**src/rtl/sw_pkg.sv**
```systemverilog
// sw_pkg: constants and types shared between the switch debouncer, the
// seven-segment decoder and the board top level.
//   N_SW_DEFAULT          : number of slide switches on the board
//   SYNC_STAGES_DEFAULT   : synchroniser depth per switch
//   TICK_DIV_DEFAULT      : clock cycles per sample tick (1 ms at 50 MHz)
//   STABLE_TICKS_DEFAULT  : consecutive differing ticks needed to accept a level
//   bit_state_t           : per-switch debounce state view
package sw_pkg;

  localparam int N_SW_DEFAULT         = 10;
  localparam int SYNC_STAGES_DEFAULT  = 2;
  localparam int TICK_DIV_DEFAULT     = 50000;
  localparam int STABLE_TICKS_DEFAULT = 10;

  // STABLE: synchronised level matches the debounced output.
  // COUNTING: they differ and the bit is accumulating ticks.
  typedef enum logic {
    ST_STABLE   = 1'b0,
    ST_COUNTING = 1'b1
  } bit_state_t;

endpackage

```
**src/rtl/debounce_bit.sv**
```systemverilog
// debounce_bit: synchroniser, stability counter and debounced output for a
// single switch.
//   clk    : system clock, rising edge
//   rst    : synchronous active-high reset
//   tick   : shared sample tick, one cycle wide
//   raw    : asynchronous switch level
//   db     : debounced level (registered)
//   accept : high in the cycle db is about to take a new value
module debounce_bit
  import sw_pkg::*;
#(
  parameter int SYNC_STAGES  = SYNC_STAGES_DEFAULT,   // minimum 2
  parameter int STABLE_TICKS = STABLE_TICKS_DEFAULT   // minimum 1
) (
  input  logic clk,
  input  logic rst,
  input  logic tick,
  input  logic raw,
  output logic db,
  output logic accept
);

  localparam int CW = $clog2(STABLE_TICKS + 1);

  logic [SYNC_STAGES-1:0] sync_reg;
  logic [CW-1:0]          cnt_reg;
  logic                   db_reg;
  logic                   sync_bit;
  bit_state_t             state;

  // Plain shift chain; only the last stage is trusted as a clean level.
  always_ff @(posedge clk) begin
    if (rst) begin
      sync_reg <= '0;
    end else begin
      sync_reg <= {sync_reg[SYNC_STAGES-2:0], raw};
    end
  end

  assign sync_bit = sync_reg[SYNC_STAGES-1];

  // State is derived, not stored: any cycle where the synchronised level
  // matches the output is STABLE, which is what restarts the count on a
  // bounce back even if it lasts only one cycle.
  always_comb begin
    state = (sync_bit != db_reg) ? ST_COUNTING : ST_STABLE;
  end

  assign accept = (state == ST_COUNTING) && tick &&
                  (cnt_reg == CW'(STABLE_TICKS - 1));

  always_ff @(posedge clk) begin
    if (rst) begin
      cnt_reg <= '0;
      db_reg  <= 1'b0;
    end else begin
      case (state)
        ST_STABLE: begin
          cnt_reg <= '0;
        end
        ST_COUNTING: begin
          if (accept) begin
            db_reg  <= sync_bit;
            cnt_reg <= '0;
          end else if (tick) begin
            cnt_reg <= cnt_reg + 1'b1;
          end
        end
        default: begin
          cnt_reg <= '0;
        end
      endcase
    end
  end

  assign db = db_reg;

endmodule

```
**src/rtl/switch_debouncer.sv**
```systemverilog
// switch_debouncer: synchronises and debounces the slide switches feeding
// the seven-segment decoder.
//   clk        : system clock, rising edge
//   rst        : synchronous active-high reset
//   sw_raw     : asynchronous switch levels from pins
//   sw_db      : debounced switch vector (registered)
//   sw_changed : one-cycle pulse in the cycle sw_db takes a new value
//   sw_legal   : sw_db is zero or has exactly one bit set below the MSB
module switch_debouncer
  import sw_pkg::*;
#(
  parameter int N_SW         = N_SW_DEFAULT,
  parameter int SYNC_STAGES  = SYNC_STAGES_DEFAULT,   // minimum 2
  parameter int TICK_DIV     = TICK_DIV_DEFAULT,      // minimum 1
  parameter int STABLE_TICKS = STABLE_TICKS_DEFAULT   // minimum 1
) (
  input  logic            clk,
  input  logic            rst,
  input  logic [N_SW-1:0] sw_raw,
  output logic [N_SW-1:0] sw_db,
  output logic            sw_changed,
  output logic            sw_legal
);

  // Keep the prescaler at least one bit wide so TICK_DIV=1 still elaborates;
  // in that case the count sits at 0 and tick is permanently high.
  localparam int PW = (TICK_DIV > 1) ? $clog2(TICK_DIV) : 1;

  logic [PW-1:0]   presc_reg;
  logic            tick;
  logic [N_SW-1:0] accept_vec;
  logic [N_SW-1:0] db_vec;
  logic            sw_changed_reg;

  // Free-running prescaler, never realigned to switch edges.
  assign tick = (presc_reg == PW'(TICK_DIV - 1));

  always_ff @(posedge clk) begin
    if (rst) begin
      presc_reg <= '0;
    end else if (tick) begin
      presc_reg <= '0;
    end else begin
      presc_reg <= presc_reg + 1'b1;
    end
  end

  generate
    for (genvar gi = 0; gi < N_SW; gi++) begin : g_bit
      debounce_bit #(
        .SYNC_STAGES  (SYNC_STAGES),
        .STABLE_TICKS (STABLE_TICKS)
      ) u_bit (
        .clk    (clk),
        .rst    (rst),
        .tick   (tick),
        .raw    (sw_raw[gi]),
        .db     (db_vec[gi]),
        .accept (accept_vec[gi])
      );
    end
  endgenerate

  // Registered alongside the db bits so the pulse lines up with the new value;
  // simultaneous accepts collapse into one pulse.
  always_ff @(posedge clk) begin
    if (rst) begin
      sw_changed_reg <= 1'b0;
    end else begin
      sw_changed_reg <= |accept_vec;
    end
  end

  assign sw_db      = db_vec;
  assign sw_changed = sw_changed_reg;
  assign sw_legal   = (db_vec == '0) ||
                      (!db_vec[N_SW-1] && $onehot(db_vec[N_SW-2:0]));

endmodule

```
**config.mk**
```make
export PLATFORM = asap7
export DESIGN_NAME = switch_debouncer
export DESIGN_NICKNAME = d
export VERILOG_FILES = /design/src/rtl/sw_pkg.sv /design/src/rtl/debounce_bit.sv /design/src/rtl/switch_debouncer.sv
export SDC_FILE = /design/constraint.sdc
export NUM_CORES = 1
export LEC_CHECK = 0
export ABC_AREA = 1
export BUFFER_PORTS_ARGS = -buffer_cell BUFx2_ASAP7_75t_R
export CORE_MARGIN = 1
export CORE_UTILIZATION = 45
export CORNER = TC
export CTS_CLUSTER_DIAMETER = 30
export DETAILED_ROUTE_END_ITERATION = 6
export PLACE_DENSITY = 0.74
export RECOVER_POWER = 50
export SYNTH_ARGS = -nofsm -noshare
export SYNTH_HDL_FRONTEND = slang
export SYNTH_HIERARCHICAL = 1
export SYNTH_MINIMUM_KEEP_SIZE = 0
export SYNTH_SLANG_ARGS = --single-unit
```
**constraint.sdc**
```tcl
# times in ps, capacitances in fF
create_clock -name clk -period 670 [get_ports clk]
set_input_delay 134 -clock clk [delete_from_list [all_inputs] [get_ports clk]]
set_output_delay 134 -clock clk [all_outputs]
set_load 5 [all_outputs]
```
==> key figures, run 1 <==
Run status
  – Status: complete, no violations

Final layout
  – Number of nets in the layout: 628
  – Area growth from synthesis to layout: 6.93%
  – Layout cell share with drive strength beyond 1: around 27%
  – ANT cells: 0
  – Core Util, Final: between 40% and 50%
  – Most frequent cells in the layout: 87 x DFFHQNx1, 71 x NOR2x1, 69 x NAND2x1
  – Most common cell after layout, fill and taps aside: DFFHQNx1
  – Max reg flops: 40
  – Fin cells: 717

Flow run
  – MaxCap Viol Count: 0

Yosys
  – Post-synth cell types: 29
  – Syn Area/Cell: ~0.13 µm²
  – Post-synth ARST share: 0%
  – Top_reg_cell synth: DFFHQNx1
  – Adder-cell share of the synthesized area: 0%
  – Sequential area share after synthesis: 32.8%
  – Post-Syn Area: 77.4 µm²
  – Syn nets: 603
  – Cells after synthesis: 591
  – Yosys warning count: 42
  – Largest family of logic cells by synthesized area: simple AND/OR/NAND/NOR gates
  – Simple-gate share of the synthesized area: 37.2%
  – Yosys reg bits: 87
  – Compound-Gate Fraction of Synth Area: around 15%
  – Post-synthesis xor/xnor area fraction: a little under a tenth

Worst setup path
  – Crit path launch type: flop
  – Worst Setup End Kind: flop
  – CP max-delay cell: INVx1
  – Crit path buf inv count: 3
  – Critical path arrival: 576 ps
  – Max FO, Critical Path: 26
  – CP peak stage delay: 90 ps
  – Worst path top cell family by delay: simple AND/OR/NAND/NOR gates
  – Worst-path cell chain: NOR2x2, NAND2x1, INVx1, NAND2x1, OR3x2, INVx1, INVx2, NOR2x2, NAND2x2, NOR2x1, OR4x1, OR3x1, OA21x2
  – CP required: ~740 ps
  – Critical path class: flop to flop

Timing
  – Max Clk Rate: 1970 MHz
  – Worst-Margin Slew: 281 ps
  – Setup repair after global routing missed its margin: false
  – Tcrit/Tclk final: 75.7%
  – Clk_skew: 5.16 ps
  – Slew Limit Fails: 0
  – Setup TNS: 0 ps
  – Final Setup Violations: 0
  – Tmin final: 507 ps
  – Slew HR: 12.2%
  – Final Hold Fails: 0
  – Final hold slack: 44.1 ps

Global routing
  – Largest net degree at the start of global routing: 32
  – Gr usage total: between 6 and 7%
  – Grt ovf: 0
  – Number of global-route vias before repair: 4412
  – First-pass GRT wire length: 1.94 mm

Clock network
  – Root buf cell: BUFx4
  – Post-CTS Setup Repair Bufs: 0
  – CTS tree: done
  – TritonCTS Buffers: 9
  – Worst skew pair latency: approximately 67 ps
  – H-tree depth: 3
  – Clock-pin slew on the worst setup and hold paths: slightly above 30 ps
  – # resized after CTS: 0
  – Clock Sink Count: slightly below 90
  – Maximum clock path buffer count: 2
  – Hold_buf cts: 0

Power and ir drop
  – Total power: 0.264 mW
  – Leakage power: 72.0 nW
  – Peak supply drop: 1.28 mV
  – Total power per unit cell area: 3180 nW/µm²

Floorplanning
  – Row count: 48
  – Starting Density: a little under half
  – Die Width: between 15 and 20 µm
  – Die area: 228 µm²
  – Core ar.: 169 µm²
  – Top Ports: 24
  – Die span in y: 15.1 µm

Place
  – Dpl hpwl: roughly 880 µm
  – Placed instance count: around 700
  – Port bufs: 23
  – GPL Wtd Cong: 0.542

Drt
  – Drt pass-1 iters: 2
  – Total number of vias: 4431
  – Final ANT Viol Nets: 0
  – M4 routed WL: just under 70 µm
  – M2 Wirelength: 433 µm
  – M3 WL: 589 µm
  – DRC: 0
  – Starting DRT DRC Count: 34
  – Vias per cell: 6.18
  – Total wire length: 1.11 mm
  – Routed len/inst: 1.55 µm

Min path
  – Hold crit path type: flop to flop
[area by class of cell]
class | instances | area (µm²)
well taps | 96 | 2.80
clock inverters | 7 | 0.802
flip-flops and latches | 87 | 25.4
multi-input cells | 419 | 47.5
repair buffers | 25 | 1.84
fillers | 825 | 86.6
inverters | 74 | 3.53
clock buffers | 9 | 0.919
[cell families after synthesis]
logic type	after synthesis
AND/OR/NAND/NOR	275
AO/OA/AOI/OAI	101
buffers and inverters	85
XOR/XNOR	43
flip-flops	87
[routing by layer]
metal / part of all wire, % / up-vias / track usage [%]
M7: 0 / - / 0
M6: 0 / 0 / 0
M5: 1.4 / 0 / 1.35
M4: 6.1 / 20 / 2.58
M3: 53 / 107 / 13.6
M2: 39 / 2406 / 13.5
M1: - / 1898 / -
[stage by stage]
stage / setup slack (ps) / area (µm²)
4_1_cts: 162 / 82.9
3_3_place_gp: 248 / 81.2
3_5_place_dp: 240 / 81.2
5_1_grt: 138 / 82.8
2_1_floorplan: 181 / 77.4
6_report: 163 / 82.8
[synthesized netlist by cell type (13+ instances only)]
cell type / number / area share (%)
OAI21x1: 29 / 4.4
NOR2x2: 23 / 4.3
AND2x2: 13 / 1.5
AND3x1: 32 / 3.6
INVx2: 20 / 1.5
XNOR2x2: 21 / 4.4
NAND2x1: 68 / 7.7
NOR2x1: 71 / 8.0
INVx1: 54 / 3.1
DFFHQNx1: 87 / 33
AOI21x1: 68 / 10
NAND2x2: 32 / 6.0
[final timing paths]
kind,from,endpoint,slack [ps],cells past startpoint
setup / recovery,presc_reg[0]$_SDFF_PP0_,sw_changed$_SDFF_PP0_,163,13
setup reg to reg,presc_reg[0]$_SDFF_PP0_,sw_changed$_SDFF_PP0_,163,13
hold reg to reg,g_bit[3].u_bit/sync_reg[0]$_SDFF_PP0_,g_bit[3].u_bit/sync_reg[1]$_SDFF_PP0_,44,1
hold / removal,g_bit[3].u_bit/sync_reg[0]$_SDFF_PP0_,g_bit[3].u_bit/sync_reg[1]$_SDFF_PP0_,44,1
[power breakdown]
group          internal (mW)  leakage (nW)  switching (mW)
registers              0.154          19.2         0.00185
clock network         0.0317          2.12          0.0631
logic                0.00467          50.7         0.00802
No activity file was read; power rests on OpenSTA's default activity.
==> run 2: changes to the inputs <==
PLACE_DENSITY = 0.77   (was 0.74)
clock period = 450 ps   (was 670 ps; I/O delays follow)
==> run 2 against run 1 <==
Compared with the run above: critical path depth shrank 3; cell area grew 0.74%; clock-buffer cell count grew 4; highest routed layer unchanged; sequential share of layout area shrank 0.23 points; routed wire length grew 3.7%; worst hold slack lost 2.0 ps.
==> key figures, run 2 (same netlist as run 1, synthesis figures left out) <==
Run status
  – Status: complete, no violations (unchanged)

Global routing
  – Number of global-route vias before repair: 4530 (was 4412)
  – Grt ovf: 0 (unchanged)
  – Grt M4 use: 2.01% (was 2.58%)
  – First-pass GRT wire length: 1.98 mm (was 1.94 mm)
  – GRT busiest layer: M3 (unchanged)
  – Gr usage total: 6.57% (was 6.41%)
  – Largest net degree at the start of global routing: 30 (was 32)
  – Grt M3 use: 13.9% (was 13.6%)
  – M2 Usage GRT: 13.8% (was 13.5%)

Timing
  – Tcrit/Tclk final: 97.0%
  – Setup TNS: 0 ps (unchanged)
  – Worst-Margin Slew: 170 ps (was 281 ps)
  – Final hold slack: 42.1 ps (was 44.1 ps)
  – Slew Limit Fails: 0 (unchanged)
  – Final Hold Fails: 0 (unchanged)
  – Setup repair after global routing missed its margin: true (was false)
  – Clk_skew: 4.12 ps (was 5.16 ps)
  – Tmin final: 437 ps
  – Final Setup Violations: 0 (unchanged)
  – Max Clk Rate: 2290 MHz
  – Slew HR: 46.9% (was 12.2%)

Place
  – Placed instance count: 704 (was 701)
  – GPL Wtd Cong: 0.560 (was 0.542)
  – Port bufs: 23 (unchanged)
  – Placed cell areas: 81.6 µm² (was 81.2 µm²)
  – Dpl hpwl: 912 µm (was 877 µm)

Flow run
  – MaxCap Viol Count: 0 (unchanged)

Final layout
  – Area growth from synthesis to layout: 7.72% (was 6.93%)
  – Design area: 83.4 µm² (was 82.8 µm²)
  – Most common cell after layout, fill and taps aside: DFFHQNx1 (unchanged)
  – Max reg flops: 40 (unchanged)
  – Fin cells: 722 (was 717)
  – Core Util, Final: 49.2% (was 48.9%)
  – Most frequent cells in the layout: 87 x DFFHQNx1, 71 x NOR2x1, 68 x NAND2x1, 68 x AOI21x1, 49 x INVx1 (was 87 x DFFHQNx1, 71 x NOR2x1, 69 x NAND2x1)
  – Number of nets in the layout: 634 (was 628)
  – ANT cells: 0 (unchanged)
  – Layout cell share with drive strength beyond 1: 28.6% (was 27.1%)

Clock network
  – Clock Sink Count: 87 (unchanged)
  – H-tree depth: 3 (unchanged)
  – CTS tree: done (unchanged)
  – TritonCTS Buffers: 9 (unchanged)
  – Maximum clock path buffer count: 2 (unchanged)
  – Worst skew pair latency: 64 ps (was 67 ps)
  – Clock-pin slew on the worst setup and hold paths: 26 ps (was 31 ps)
  – Root buf cell: BUFx4 (unchanged)

Drt
  – Total wire length: 1.15 mm (was 1.11 mm)
  – Starting DRT DRC Count: 41 (was 34)
  – Drt pass-1 iters: 3 (was 2)
  – Vias per cell: 6.22 (was 6.18)
  – Routed len/inst: 1.59 µm (was 1.55 µm)
  – DRC: 0 (unchanged)
  – Final ANT Viol Nets: 0 (unchanged)
  – Total number of vias: 4490 (was 4431)

Worst setup path
  – CP required: 360 ps (was 739 ps)
  – Crit path launch type: flop (unchanged)
  – Critical path class: flop to primary output (was flop to flop)
  – Max FO, Critical Path: 6 (was 26)
  – Worst Setup End Kind: primary output (was flop)
  – Critical path arrival: 347 ps (was 576 ps)

Floorplanning
  – Starting Density: 45.7% (unchanged)
  – Core ar.: 169 µm² (unchanged)
  – Die Width: 15.1 µm (unchanged)
  – Row count: 48 (unchanged)
  – Top Ports: 24 (unchanged)
  – Die span in y: 15.1 µm (unchanged)
  – Die area: 228 µm² (unchanged)

Power and ir drop
  – Total power per unit cell area: 4680 nW/µm² (was 3180 nW/µm²)
  – Leakage power: 73.5 nW (was 72.0 nW)
  – Peak supply drop: 1.67 mV (was 1.28 mV)

Min path
  – Hold crit path type: primary input to flop (was flop to flop)
[run 2: final timing paths]
check	start	to	slack [ps]	cells past startpoint
max	g_bit[0].u_bit/db$_SDFFE_PP0P_	sw_legal	13	10
min reg2reg	g_bit[1].u_bit/sync_reg[0]$_SDFF_PP0_	g_bit[1].u_bit/sync_reg[1]$_SDFF_PP0_	48	1
max reg2reg	presc_reg[0]$_SDFF_PP0_	sw_changed$_SDFF_PP0_	24	13
min	sw_raw[7]	g_bit[7].u_bit/sync_reg[0]$_SDFF_PP0_	42	2
[run 2: per-layer routing]
layer / vias up / share of wire (%) / wire length (µm)
M1: 1907 / - / -
M2: 2448 / 40 / 458
M3: 106 / 52 / 603
M4: 29 / 5.2 / 60
M5: 0 / 2.3 / 26
M6: 0 / 0 / 0
M7: - / 0 / 0
[run 2: layout make-up]
class                   instances  area [µm²]
fillers                       803        86.0
multi-input cells             419        47.6
flip-flops and latches         87        25.4
inverters                      74        3.60
well taps                      96        2.80
repair buffers                 31        2.38
clock buffers                  13        1.52
clock inverters                 2       0.146
[run 2: what timing repair did]
item	CTS	global route
endpoints found under the setup margin	1	1
endpoints found under the hold margin	0	0
gates resized for setup	3	3
setup buffers	1	2
pin swaps	0	3
hold buffers	0	0
[run 2: report_power, final]
part           internal, mW  leakage, nW  switching (mW)
Sequential            0.230         19.2         0.00286
Combinational       0.00693         52.3          0.0119
Clock                0.0626         2.05          0.0764
[run 2: worst max-delay path, stage by stage (launching register included)]
cell and delay [ps]:
DFFHQNx1 70, INVx2 24, XOR2x2 47, NAND2x2 13, NAND3x1 23, NAND2x1 19, AOI21x1 16, NOR2x1 16
OAI21x1 11, NOR3x1 14, BUFx3 27
[run 2: through the flow]
| step | power [mW] | setup WS [ps] |
|---|---|---|
| final | 0.390 | 13.4 |
| after floorplan | 0.259 | 35.0 |
| after global placement | 0.262 | 48.8 |
| after global routing | 0.401 | -2.81 |
| after CTS | 0.394 | 4.48 |
| after detailed placement | 0.262 | 40.4 |
==> run 3: changes to the inputs <==
CAP_MARGIN = 40   (was unset)
CORE_ASPECT_RATIO = 2   (was unset)
PLACE_DENSITY = 0.66   (was 0.77)
==> run 3 against run 2 <==
Compared with the run above: sequential cell count did not move; clock-buffer cell count rose by 3; sequential power barely moved; register-to-register slack improved by 18 ps; total power rose by 7.1%; combinational power barely moved; clock skew rose by 1.0 ps; global-route usage rose by 0.41 points; critical path type unchanged.
==> key figures, run 3 (same netlist as run 1, synthesis figures left out) <==
Drt
  – Routed len/inst: 1.60 µm (was 1.59 µm)
  – Drt pass-1 iters: 4 (was 3)
  – Starting DRT DRC Count: 70 (was 41)
  – Total wire length: 1.22 mm (was 1.15 mm)
  – Vias per cell: 5.89 (was 6.22)
  – Final ANT Viol Nets: 0 (unchanged)
  – Total number of vias: 4498 (was 4490)
  – DRC: 0 (unchanged)

Global routing
  – First-pass GRT wire length: 2.09 mm (was 1.98 mm)
  – Largest net degree at the start of global routing: 23 (was 30)
  – Number of global-route vias before repair: 4743 (was 4530)
  – Grt ovf: 0 (unchanged)
  – Gr usage total: 6.98% (was 6.57%)

Final layout
  – Layout cell share with drive strength beyond 1: 28.5% (was 28.6%)
  – Core Util, Final: 50.2% (was 49.2%)
  – Most common cell after layout, fill and taps aside: DFFHQNx1 (unchanged)
  – Max reg flops: 40 (unchanged)
  – ANT cells: 0 (unchanged)
  – Fin cells: 764 (was 722)
  – Most frequent cells in the layout: 87 x DFFHQNx1, 71 x NOR2x1, 69 x NAND2x1 (was 87 x DFFHQNx1, 71 x NOR2x1, 68 x NAND2x1, 68 x AOI21x1, 49 x INVx1)
  – # fillers: 913 (was 803)
  – Design area: 85.1 µm² (was 83.4 µm²)
  – Number of nets in the layout: 635 (was 634)
  – Area growth from synthesis to layout: 9.98% (was 7.72%)

Timing
  – Worst-Margin Slew: 122 ps (was 170 ps)
  – Clk_skew: 5.17 ps (was 4.12 ps)
  – Tcrit/Tclk final: 95.5% (was 97.0%)
  – Final Hold Fails: 0 (unchanged)
  – Slew HR: 62.0% (was 46.9%)
  – Tmin final: 430 ps (was 437 ps)
  – Fin worst setup slack: 20.4 ps (was 13.4 ps)
  – Max Clk Rate: 2330 MHz (was 2290 MHz)
  – Final Setup Violations: 0 (unchanged)
  – Slew Limit Fails: 0 (unchanged)
  – Setup TNS: 0 ps (unchanged)
  – Final hold slack: 40.5 ps (was 42.1 ps)

Floorplanning
  – Die area: 232 µm² (was 228 µm²)
  – Die Width: 11.3 µm (was 15.1 µm)
  – Core ar.: 170 µm² (was 169 µm²)
  – Die span in y: 20.5 µm (was 15.1 µm)
  – Top Ports: 24 (unchanged)
  – Starting Density: 45.6% (was 45.7%)
  – Row count: 68 (was 48)

Worst setup path
  – Worst-path cell chain: INVx2, XOR2x2, NAND2x1, NAND3x1, NAND2x1, OAI21x1, NOR2x1, OAI21x1, NOR3x1, BUFx2 (was INVx2, XOR2x2, NAND2x2, NAND3x1, NAND2x1, AOI21x1, NOR2x1, OAI21x1, NOR3x1, BUFx3)
  – CP peak stage delay: 62 ps (was 70 ps)
  – Worst Setup End Kind: primary output (unchanged)
  – Critical path arrival: 340 ps (was 347 ps)
  – Crit path launch type: flop (unchanged)
  – Critical path class: flop to primary output (unchanged)
  – Max FO, Critical Path: 6 (unchanged)
  – CP max-delay cell: DFFHQNx1 (unchanged)
  – CP required: 360 ps (about the same)

Place
  – Placed cell areas: 82.8 µm² (was 81.6 µm²)
  – Dpl hpwl: 995 µm (was 912 µm)
  – Pre-CTS WS: 59.4 ps (was 40.4 ps)
  – Port bufs: 23 (unchanged)
  – GPL Wtd Cong: 0.534 (was 0.560)
  – Placed instance count: 745 (was 704)

Clock network
  – Worst skew pair latency: 66 ps (was 64 ps)
  – Root buf cell: BUFx4 (unchanged)
  – TritonCTS Buffers: 9 (unchanged)
  – Clock Sink Count: 87 (unchanged)
  – CTS tree: done (unchanged)
  – Hold_buf cts: 0 (unchanged)
  – Clock-pin slew on the worst setup and hold paths: 27 ps (was 26 ps)
  – H-tree depth: 3 (unchanged)
  – Maximum clock path buffer count: 2 (unchanged)

Run status
  – Status: complete, no violations (unchanged)

Power and ir drop
  – Peak supply drop: 1.75 mV (was 1.67 mV)
  – Leakage power: 74.6 nW (was 73.5 nW)
  – Total power per unit cell area: 4910 nW/µm² (was 4680 nW/µm²)
  – Total power: 0.418 mW (was 0.390 mW)

Flow run
  – MaxCap Viol Count: 0 (unchanged)

Min path
  – Hold crit path type: primary input to flop (unchanged)
## run 3: critical path, delay by kind of cell (launching register included)
kind | cells | cell delay [ps]
AO/OA/AOI/OAI | 2 | 28
buffers and inverters | 2 | 51
XOR/XNOR | 1 | 43
flip-flops | 1 | 62
AND/OR/NAND/NOR | 5 | 89
## run 3: final cells by class
class	count	area (µm²)	share of cell area [%]
multi-input cells	419	47.5	55.8
flip-flops and latches	87	25.4	29.8
well taps	136	3.97	4.66
repair buffers	32	2.55	3.00
inverters	74	3.59	4.21
clock buffers	16	2.14	2.52
## run 3: worst paths after layout
check                                        start                                    end  slack, ps  depth (start not counted)
max reg2reg                presc_reg[0]$_SDFF_PP0_                  sw_changed$_SDFF_PP0_         42                         13
min reg2reg  g_bit[0].u_bit/sync_reg[0]$_SDFF_PP0_  g_bit[0].u_bit/sync_reg[1]$_SDFF_PP0_         49                          1
max                 g_bit[0].u_bit/db$_SDFFE_PP0P_                               sw_legal         20                         10
min                                      sw_raw[9]  g_bit[9].u_bit/sync_reg[0]$_SDFF_PP0_         41                          2
## run 3: repair_timing
item                       4_1_cts  5_1_grt
setup buffers                    0        3
setup endpoints to repair        1        1
pin swaps                        0        0
gates resized for setup          3        0
## run 3: where the power goes
part | total [mW] | switching, mW | internal, mW
clock | 0.166 | 0.0775 | 0.0890
combinational | 0.0192 | 0.0121 | 0.00700
sequential | 0.232 | 0.00286 | 0.230
total | 0.418 | 0.0925 | 0.326
## run 3: per-layer routing
metal / up-vias / wire length (µm) / GRT usage, %
M5: 0 / 25 / 2.18
M1: 1907 / - / -
M7: - / 0 / 0
M2: 2465 / 390 / 12.3
M3: 105 / 754 / 16.9
M6: 0 / 0 / 0
M4: 21 / 51 / 1.72
